==> src/rtl/axis_frame_tx_if.sv <==
// Write-side push port and AXI-Stream master bundle for axis_frame_tx.
// master = producer/consumer environment, slave = the frame transmitter.
interface axis_frame_tx_if;
  logic        wr_en;
  logic [63:0] wr_data;
  logic        wr_last;
  logic        wr_full;
  logic [63:0] TDATA;
  logic        TVALID;
  logic        TLAST;
  logic        TREADY;

  modport master (
    output wr_en, wr_data, wr_last, TREADY,
    input  wr_full, TDATA, TVALID, TLAST
  );

  modport slave (
    input  wr_en, wr_data, wr_last, TREADY,
    output wr_full, TDATA, TVALID, TLAST
  );
endinterface

==> src/rtl/axis_frame_tx.sv <==
// FIFO-fed AXI-Stream frame transmitter with registered output and frame counter.
// Optional stall watchdog enabled by defining AXIS_TX_WATCHDOG_EN.
module axis_frame_tx #(
  parameter int unsigned DEPTH          = 4,
  parameter int unsigned TIMEOUT_CYCLES = 100
) (
  input  logic              clk,
  input  logic              rst,
  axis_frame_tx_if.slave    bus,
  output logic [15:0]       frame_cnt,
  output logic              timeout_err
);

  localparam int AW = $clog2(DEPTH);
  localparam int CW = AW + 1;

  typedef enum logic [1:0] {
    IDLE,
    SEND,
    STALL
  } state_t;

  state_t         state_q, state_d;
  logic [64:0]    mem_q [DEPTH];
  logic [AW-1:0]  wptr_q, rptr_q;
  logic [CW-1:0]  cnt_q, cnt_d;
  logic [63:0]    tdata_q, tdata_d;
  logic           tlast_q, tlast_d;
  logic [15:0]    frame_q;

  logic           tvalid;
  logic           hs;
  logic           load;
  logic           full;
  logic           empty;
  logic           push;
  logic           bypass;
  logic           pop;
  logic           fifo_wr;
  logic [64:0]    head;

  assign tvalid  = (state_q != IDLE);
  assign hs      = tvalid && bus.TREADY;
  assign load    = !tvalid || hs;
  assign full    = (cnt_q == CW'(DEPTH));
  assign empty   = (cnt_q == '0);
  assign push    = bus.wr_en && !full;
  // Empty FIFO and free output slot: word skips the FIFO.
  assign bypass  = load && empty && push;
  assign pop     = load && !empty;
  assign fifo_wr = push && !bypass;
  assign head    = mem_q[rptr_q];
  assign cnt_d   = cnt_q + CW'(fifo_wr) - CW'(pop);

  always_comb begin
    state_d = state_q;
    tdata_d = tdata_q;
    tlast_d = tlast_q;
    if (load) begin
      unique case (1'b1)
        pop: begin
          tdata_d = head[64:1];
          tlast_d = head[0];
        end
        bypass: begin
          tdata_d = bus.wr_data;
          tlast_d = bus.wr_last;
        end
        default: tlast_d = 1'b0;
      endcase
    end
    unique case (state_q)
      IDLE: begin
        if (pop || bypass)
          state_d = bus.TREADY ? SEND : STALL;
      end
      SEND: begin
        if (!bus.TREADY)
          state_d = STALL;
        else if (!(pop || bypass))
          state_d = IDLE;
      end
      STALL: begin
        if (bus.TREADY)
          state_d = (pop || bypass) ? SEND : IDLE;
      end
      default: state_d = IDLE;
    endcase
  end

  always_ff @(posedge clk) begin
    if (fifo_wr)
      mem_q[wptr_q] <= {bus.wr_data, bus.wr_last};
  end

  always_ff @(posedge clk or negedge rst) begin
    if (!rst) begin
      state_q <= IDLE;
      wptr_q  <= '0;
      rptr_q  <= '0;
      cnt_q   <= '0;
      tdata_q <= '0;
      tlast_q <= 1'b0;
      frame_q <= '0;
    end else begin
      state_q <= state_d;
      tdata_q <= tdata_d;
      tlast_q <= tlast_d;
      cnt_q   <= cnt_d;
      if (fifo_wr)
        wptr_q <= wptr_q + AW'(1);
      if (pop)
        rptr_q <= rptr_q + AW'(1);
      if (hs && tlast_q)
        frame_q <= frame_q + 16'd1;
    end
  end

`ifdef AXIS_TX_WATCHDOG_EN
  localparam int WW = $clog2(TIMEOUT_CYCLES + 1);

  logic [WW-1:0] wd_q;
  logic          err_q;
  logic          stall;

  assign stall = tvalid && !bus.TREADY;

  always_ff @(posedge clk or negedge rst) begin
    if (!rst) begin
      wd_q  <= '0;
      err_q <= 1'b0;
    end else begin
      if (!stall)
        wd_q <= '0;
      else if (wd_q != WW'(TIMEOUT_CYCLES))
        wd_q <= wd_q + WW'(1);
      if (stall && wd_q == WW'(TIMEOUT_CYCLES - 1))
        err_q <= 1'b1;
    end
  end

  assign timeout_err = err_q;
`else
  assign timeout_err = 1'b0;
`endif

  assign bus.wr_full = full;
  assign bus.TDATA   = tdata_q;
  assign bus.TLAST   = tlast_q;
  assign bus.TVALID  = tvalid;
  assign frame_cnt   = frame_q;

endmodule

==> src/flat_wrapper.sv <==
// flat-port wrapper written by rule: the top's interface ports become plain ports
module axis_frame_tx_flat 
#(
  parameter int unsigned DEPTH          = 4,
  parameter int unsigned TIMEOUT_CYCLES = 100
)
  (clk, rst, frame_cnt, timeout_err, bus_wr_en, bus_wr_data, bus_wr_last, bus_TREADY, bus_wr_full, bus_TDATA, bus_TVALID, bus_TLAST);
  axis_frame_tx_if bus_i ();
  input  logic clk;
  input  logic rst;
  output logic [15:0] frame_cnt;
  output logic timeout_err;
  input wire logic [$bits(bus_i.wr_en)-1:0] bus_wr_en;
  input wire logic [$bits(bus_i.wr_data)-1:0] bus_wr_data;
  input wire logic [$bits(bus_i.wr_last)-1:0] bus_wr_last;
  input wire logic [$bits(bus_i.TREADY)-1:0] bus_TREADY;
  output wire logic [$bits(bus_i.wr_full)-1:0] bus_wr_full;
  output wire logic [$bits(bus_i.TDATA)-1:0] bus_TDATA;
  output wire logic [$bits(bus_i.TVALID)-1:0] bus_TVALID;
  output wire logic [$bits(bus_i.TLAST)-1:0] bus_TLAST;
  assign bus_i.wr_en = bus_wr_en;
  assign bus_i.wr_data = bus_wr_data;
  assign bus_i.wr_last = bus_wr_last;
  assign bus_i.TREADY = bus_TREADY;
  assign bus_wr_full = bus_i.wr_full;
  assign bus_TDATA = bus_i.TDATA;
  assign bus_TVALID = bus_i.TVALID;
  assign bus_TLAST = bus_i.TLAST;
  axis_frame_tx #(.DEPTH(DEPTH), .TIMEOUT_CYCLES(TIMEOUT_CYCLES)) u_core (.clk(clk), .rst(rst), .bus(bus_i), .frame_cnt(frame_cnt), .timeout_err(timeout_err));
endmodule
==> config.mk <==
export PLATFORM = ihp-sg13g2
export DESIGN_NAME = axis_frame_tx_flat
export DESIGN_NICKNAME = d
export VERILOG_FILES = /design/src/rtl/axis_frame_tx_if.sv /design/src/rtl/axis_frame_tx.sv /design/src/flat_wrapper.sv
export SDC_FILE = /design/constraint.sdc
export NUM_CORES = 1
export LEC_CHECK = 0
export BUFFER_PORTS_ARGS = -buffer_cell sg13g2_buf_4
export CORE_ASPECT_RATIO = 1.5
export CORE_UTILIZATION = 50
export CTS_BUF_LIST = sg13g2_buf_16
export CTS_CLUSTER_DIAMETER = 40
export CTS_CLUSTER_SIZE = 8
export DETAILED_ROUTE_END_ITERATION = 7
export GPL_ROUTABILITY_DRIVEN = 0
export PLACE_DENSITY = 0.74
export SLEW_MARGIN = 30
export SYNTH_ARGS = -nofsm -noshare
export SYNTH_HDL_FRONTEND = slang
export SYNTH_SLANG_ARGS = --single-unit
==> constraint.sdc <==
create_clock -name clk -period 1 [get_ports clk]
set_input_delay 0.05 -clock clk [delete_from_list [all_inputs] [get_ports clk]]
set_output_delay 0.05 -clock clk [all_outputs]
set_load 0.005 [all_outputs]
==> results of run 1 <==
[tightest hold or removal path, stage by stage]
cell and delay [ns]:
buf_4 0.08, buf_1 0.08, o21ai_1 0.06, xnor2_1 0.06
[how the worst max path moves through the flow]
stage	to	from	slack, ns
after floorplan	u_core.mem_q[3][14]$_DFFE_PP_	u_core.cnt_q[1]$_DFF_PN0_	-0.07
after global placement	u_core.bus.TDATA[50]$_DFFE_PN0P_	u_core.state_q[1]$_DFFE_PN0P_	-0.21
after detailed placement	u_core.bus.TDATA[39]$_DFFE_PN0P_	u_core.state_q[1]$_DFFE_PN0P_	-0.23
after CTS	u_core.mem_q[0][43]$_DFFE_PP_	u_core.state_q[1]$_DFFE_PN0P_	-0.18
after global routing	u_core.bus.TDATA[18]$_DFFE_PN0P_	u_core.state_q[1]$_DFFE_PN0P_	-0.27
final	u_core.mem_q[3][59]$_DFFE_PP_	u_core.cnt_q[1]$_DFF_PN0_	-0.19
[sequential cells by signal, summed over array words and instances (netlist names)]
register,count
u_core.frame_cnt,16
u_core.mem_q,260
u_core.bus.TLAST,1
u_core.cnt_q,3
u_core.rptr_q,2
u_core.bus.TDATA,64
u_core.wptr_q,2
u_core.state_q,2
[cells by family after synthesis]
kind of cell	Yosys count
xor+xnor	20
mux	327
compound gates	81
simple gates	211
other cells	2
flops	350
buf+inv	163
[area by class of cell]
| class | instances | area [um^2] | area share |
|---|---|---|---|
| multi-input cells | 639 | 10400 | 0.254 |
| repair buffers | 441 | 7920 | 0.193 |
| tie cells | 261 | 1890 | 0.0461 |
| clock buffers | 68 | 3080 | 0.0751 |
| clock inverters | 27 | 212 | 0.00517 |
| flip-flops and latches | 350 | 17200 | 0.417 |
| inverters | 71 | 392 | 0.00954 |
[layer usage]
layer,vias up,part of all wire,GRT usage
Metal2,4918,0.58,0.244
Metal4,2,0.015,0.000878
Metal1,5607,-,-
Metal5,-,0.000053,0
Metal3,160,0.41,0.140
[cell usage after synthesis (all sizes together)]
cell type and instances:
mux2 262, nand3 72, inv 71, buf 92, nand2 69, xor2 2
o21ai 8, tielo 1, dfrbpq 350, xnor2 18, nor2 6, a21oi 6
nand2b 1, tiehi 1, a221oi 3, nor2b 1, nor3 8, or2 33
a22oi 63, mux4 65, nand4 6, and3 4, and2 8, nor4 2
and4 1, a21o 1
[power by group]
group,total [uW],switching (uW),internal [uW]
Sequential,31000,2530,28500
Clock,14700,4700,10000
Combinational,20800,7280,13500
[per-stage QoR]
stage | setup WS (ns) | area, um^2 | instances | total power (uW)
after floorplan | -0.0733 | 31700 | 1413 | 43000
after detailed placement | -0.229 | 34500 | 1658 | 49000
final | -0.190 | 41100 | 1857 | 66600
after global placement | -0.206 | 34500 | 1658 | 48500
after global routing | -0.266 | 41100 | 1857 | 69100
after CTS | -0.178 | 40600 | 1847 | 66100
[timing repair]
| item | in CTS | in global routing |
|---|---|---|
| endpoints found under the setup margin | 340 | 346 |
| hold buffers | 66 | 0 |
| pin swaps | 64 | 33 |
| endpoints found under the hold margin | 329 | 0 |
| resized for setup | 156 | 39 |
| setup buffers | 28 | 10 |
==> results.sh, run 1 <==
export IMPL_synth_area_top_cells="dfrbpq_1, mux2_1, mux4_1"
export IMPL_synth_seq_cells=350
export IMPL_final_nets=1895
export IMPL_report_final_hold_viol_count=0
export IMPL_wl_metal3_um=22900
export IMPL_grt_use_total=0.0938
export IMPL_synth_area_um2=29700
export IMPL_fin_crit_ns=1.19
export IMPL_syn2layout_area_growth_pct=38.2
export IMPL_synth_top_area_share=0.577
export IMPL_htreeDepth=3
export IMPL_crit_top_cell="buf_4"
export IMPL_via_per_inst=5.75
export IMPL_port_buffers=151
export IMPL_grt_pass1_vias=11804
export IMPL_worst_slack_ns=-0.190
export IMPL_holdPathEnd="u_core.wptr_q[0]$_DFFE_PN0P_"
export IMPL_numCtsBuffers=62
export IMPL_ios=153
export IMPL_hold_path_class="in -> reg"
export IMPL_finalSetupTns_ns=-45.48
export IMPL_hold_slack_ns=0.0925
export IMPL_antenna_cells=0
export IMPL_wl_metal4_um=816
export IMPL_yosys_warnings=1
export IMPL_critical_path_max_stage_delay_ns=0.20
export IMPL_final_util=0.701
export IMPL_drtIter0Drc=433
export IMPL_powerDensity_nw_per_um2=1620
export IMPL_ir_worst_vdd_mv=39.2
export IMPL_crit_chain="or2_2 -> o21ai_1 -> buf_4 -> buf_4 -> mux2_1"
export IMPL_cts_sinks=350
export IMPL_vias=10687
export IMPL_drc=0
export IMPL_hpwl_um=40700
export IMPL_rsz0062_at_grt="true"
export IMPL_n_tap_cell=0
export IMPL_final_common_cell="dfrbpq_1"
export IMPL_routed_wl_um=56100
export IMPL_cp_depth=5
export IMPL_timing_worst_setup_path_type="reg -> reg"
export IMPL_synth_comb_area_leader="multiplexers"
export IMPL_p_leak_uw=1.55
export IMPL_cp_arrival_ns=1.35
export IMPL_critical_path_peak_fanout=5
export IMPL_required_ns=1.16
export IMPL_wl_per_cell_um=30.2
export IMPL_cts_clk_slew_worst_paths_ns=0.02
export IMPL_grt_pass1_wl_um=86600
export IMPL_r2r_start="u_core.cnt_q[1]$_DFF_PN0_"
export IMPL_layout_common_cells="dfrbpq_1, tiehi, mux2_1, buf_4, buf_16"
export IMPL_firstDrtPassIters=4
export IMPL_overflow=0
export IMPL_worstReg2RegEnd="u_core.mem_q[3][59]$_DFFE_PP_"
export IMPL_syn_avg_cell_area_um2=25.8
export IMPL_wl_metal2_um=32400
export IMPL_synthMuxAreaShare=0.244
export IMPL_cp_slowest_cell="or2_2"
export IMPL_drv_cap=0
export IMPL_yosys_area_top_type="dfrbpq_1"
export IMPL_max_freq_mhz=840
export IMPL_grt_max_degree=9
export IMPL_maxSlewViolCount=0
export IMPL_syn_inst=1154
export IMPL_reg2regPathDepth=5
export IMPL_clk_path_buf_depth=3
export IMPL_hold_path_depth=4
export IMPL_rows=78
export IMPL_grt_antenna_before_repair=0
export IMPL_hp_start="bus_wr_en"
export IMPL_cp_num_buf_inv=2
export IMPL_setup_viol=342
export IMPL_drive_above_1_share=0.256
export IMPL_initial_core_util=0.507
export IMPL_die_h_um=334
export IMPL_ant_nets=0
export IMPL_clkLatencyLatePin_ns=0.28
export IMPL_synth_compound_area_frac=0.0295
export IMPL_synth_xor_area_share=0.00977
export IMPL_max_slew_margin=0.917
export IMPL_cts_tree="done"
export IMPL_violations="setup timing"
export IMPL_dieArea_um2=78100
export IMPL_fillers=2264
export IMPL_ys_types=35
export IMPL_synth_simple_area_share=0.0613
export IMPL_fin_crit_sh=1.19
export IMPL_core_area_um2=58600
export IMPL_drv_fanout=0
export IMPL_worstMarginPinSlew_ns=0.208
export IMPL_ys_seq_area_frac=0.577
export IMPL_crit_family="buffers and inverters"
export IMPL_skew_ns=0.0100
export IMPL_status="complete, but fails checks"
export IMPL_die_w_um=234
export IMPL_critPathLaunchType="register"
export IMPL_root_buffer="buf_16"
export IMPL_cp_end_kind="register"
export IMPL_r2r_setup_slack_ns=-0.19
Power figures use the tool's default switching activity.
==> inputs of run 2 (changes only) <==
--- a/config.mk
+++ b/config.mk
@@ -8,12 +8,13 @@
 export BUFFER_PORTS_ARGS = -buffer_cell sg13g2_buf_4
 export CORE_ASPECT_RATIO = 1.5
 export CORE_UTILIZATION = 50
-export CTS_BUF_LIST = sg13g2_buf_16
+export CTS_BUF_LIST = sg13g2_buf_4 sg13g2_buf_8
 export CTS_CLUSTER_DIAMETER = 40
 export CTS_CLUSTER_SIZE = 8
 export DETAILED_ROUTE_END_ITERATION = 7
 export GPL_ROUTABILITY_DRIVEN = 0
 export PLACE_DENSITY = 0.74
+export SETUP_SLACK_MARGIN = 0.15
 export SLEW_MARGIN = 30
 export SYNTH_ARGS = -nofsm -noshare
 export SYNTH_HDL_FRONTEND = slang
==> run 2 against run 1 <==
The run still ends with setup timing unresolved; global-route usage about the same; utilization fell by 1.3 points; highest routed layer is now Metal4; worst setup slack worse by 0.060 ns; critical path depth up 2.
==> results.sh, run 2 (same netlist as run 1, synthesis figures left out) <==
export IMPL_via_per_inst=5.75
export IMPL_dieArea_um2=78100
export IMPL_top_register="u_core.mem_q"
export IMPL_clockPowerShare=0.148
export IMPL_wl_per_cell_um=29.9
export IMPL_grt_pass1_vias=11761
export IMPL_ant_nets=0
export IMPL_cp_slowest_cell="nor3_2"
export IMPL_p_sw_uw=13800
export IMPL_n_tap_cell=0
export IMPL_worstReg2RegEnd="u_core.mem_q[3][21]$_DFFE_PP_"
export IMPL_worst_slack_ns=-0.250
export IMPL_vias=10927
export IMPL_grt_max_degree=9
export IMPL_layout_common_cells="dfrbpq_1, tiehi, mux2_1, buf_4, buf_8"
export IMPL_hp_start="bus_wr_en"
export IMPL_grt_pass1_wl_um=86200
export IMPL_p_int_uw=48100
export IMPL_holdPathEnd="u_core.state_q[0]$_DFFE_PN0P_"
export IMPL_r2r_start="u_core.cnt_q[2]$_DFF_PN0_"
export IMPL_initial_core_util=0.507
export IMPL_instances_no_fill=1902
export IMPL_critical_path_peak_fanout=8
export IMPL_dpl_cell_area_um2=35300
export IMPL_grt_metal3_usage=0.133
export IMPL_die_h_um=334
export IMPL_final_nets=1938
export IMPL_largest_reg_flops=260
export IMPL_crit_chain="buf_1 -> nor3_2 -> o21ai_1 -> buf_8 -> buf_16 -> buf_8 -> mux2_1"
export IMPL_maxSlewViolCount=0
export IMPL_cts_clk_slew_worst_paths_ns=0.03
export IMPL_max_slew_margin=0.906
export IMPL_power_frac_seq=0.501
export IMPL_report_final_hold_viol_count=0
export IMPL_pre_cts_ws_ns=-0.222
export IMPL_routed_wl_um=56800
export IMPL_p_comb_frac=0.352
export IMPL_grt_busiest_layer="Metal2"
export IMPL_antenna_cells=0
export IMPL_powerDensity_nw_per_um2=1540
export IMPL_timing_worst_setup_path_type="reg -> reg"
export IMPL_rsz0062_at_grt="true"
export IMPL_ios=153
export IMPL_violations="setup timing"
export IMPL_final_util=0.689
export IMPL_fin_crit_ns=1.25
export IMPL_firstDrtPassIters=4
export IMPL_port_buffers=151
export IMPL_grt_antenna_before_repair=0
export IMPL_cp_end_kind="register"
export IMPL_critical_path_max_stage_delay_ns=0.21
export IMPL_hpwl_um=40800
export IMPL_max_freq_mhz=800
export IMPL_cp_startpoint="u_core.cnt_q[2]$_DFF_PN0_"
export IMPL_fin_crit_sh=1.25
export IMPL_ir_worst_vdd_mv=32.3
export IMPL_hold_path_depth=3
export IMPL_skew_ns=0.0120
export IMPL_htreeDepth=3
export IMPL_design_area_um2=40300
export IMPL_required_ns=1.18
export IMPL_rows=78
export IMPL_drv_fanout=0
export IMPL_reg2regPathDepth=7
export IMPL_die_w_um=234
export IMPL_metal2_usage=0.251
export IMPL_crit_top_cell="buf_8"
export IMPL_r2r_setup_slack_ns=-0.25
export IMPL_hold_path_class="in -> reg"
export IMPL_sw_frac_of_total=0.223
export IMPL_drv_cap=0
export IMPL_drc=0
export IMPL_setup_viol=346
export IMPL_clk_path_buf_depth=3
export IMPL_root_buffer="buf_8"
export IMPL_final_common_cell="dfrbpq_1"
export IMPL_metal4_usage=0.000769
export IMPL_status="complete, but fails checks"
export IMPL_overflow=0
export IMPL_critPathLaunchType="register"
export IMPL_clkLatencyLatePin_ns=0.31
export IMPL_dp_cells=1664
export IMPL_syn2layout_area_growth_pct=35.7
export IMPL_cp_arrival_ns=1.43
export IMPL_cts_sinks=350
export IMPL_cts_tree="done"
export IMPL_drive_above_1_share=0.253
export IMPL_p_leak_uw=1.54
export IMPL_numCtsBuffers=62
export IMPL_drtIter0Drc=549
export IMPL_worstMarginPinSlew_ns=0.236
export IMPL_grt_use_total=0.0933
export IMPL_core_area_um2=58600
## run 2: through the flow
step	setup TNS, ns	hold WS [ns]	power (uW)
after detailed placement	-34.58	0.246	49900
after global placement	-30.84	0.243	49200
after floorplan	-15.14	0.147	43400
after global routing	-80.25	0.0282	64500
after CTS	-25.93	0.0119	60900
final	-60.40	0.0446	61900
## run 2: area by class of cell
| cell class | instances | area (um^2) |
|---|---|---|
| clock buffer | 70 | 1650 |
| clock inverter | 27 | 200 |
| fill | 2464 | 18200 |
| inverter | 71 | 392 |
| multi-input combinational | 639 | 10400 |
| sequential | 350 | 17200 |
| tie | 261 | 1890 |
| timing repair buffer | 484 | 8680 |
## run 2: critical path, delay by kind of cell, from the launching register on
family / cells / cell delay [ns]
DFF: 1 / 0.20
muxes: 1 / 0.13
buffers and inverters: 4 / 0.40
AOI/OAI and AO/OA: 1 / 0.16
and+or+nand+nor: 1 / 0.21
## run 2: worst max-delay path by stage
stage          slack, ns                               end  depth (start not counted)
5_1_grt            -0.30     u_core.mem_q[3][35]$_DFFE_PP_                          7
6_report           -0.25     u_core.mem_q[3][21]$_DFFE_PP_                          7
4_1_cts            -0.13     u_core.mem_q[2][29]$_DFFE_PP_                          7
2_1_floorplan      -0.07     u_core.mem_q[3][14]$_DFFE_PP_                          8
3_5_place_dp       -0.22  u_core.bus.TDATA[39]$_DFFE_PN0P_                          6
3_3_place_gp       -0.18  u_core.bus.TDATA[23]$_DFFE_PN0P_                          7
## run 2: per-layer routing
metal   vias to the layer above  part of all wire  routed length (um)
Metal4                        0             0.021                1220
Metal1                     5696                 -                   -
Metal2                     5052              0.59               33300
Metal5                        -                 0                   0
Metal3                      179              0.39               22300
## run 2: power by group through the flow
stage	registers, uW	clock network [uW]	logic (uW)
6_report	31000	9140	21800
5_1_grt	31500	9730	23200
4_1_cts	31000	9170	20700
3_5_place_dp	31200	0	18700
3_3_place_gp	30900	0	18300
2_1_floorplan	30100	0	13200
## run 2: what timing repair did
action	in CTS	in global routing
cloned	0	0
pin swaps	40	23
endpoints found under the hold margin	327	0
endpoints found under the setup margin	349	353
gates resized for setup	110	54
setup buffers	45	29
hold buffers	67	0
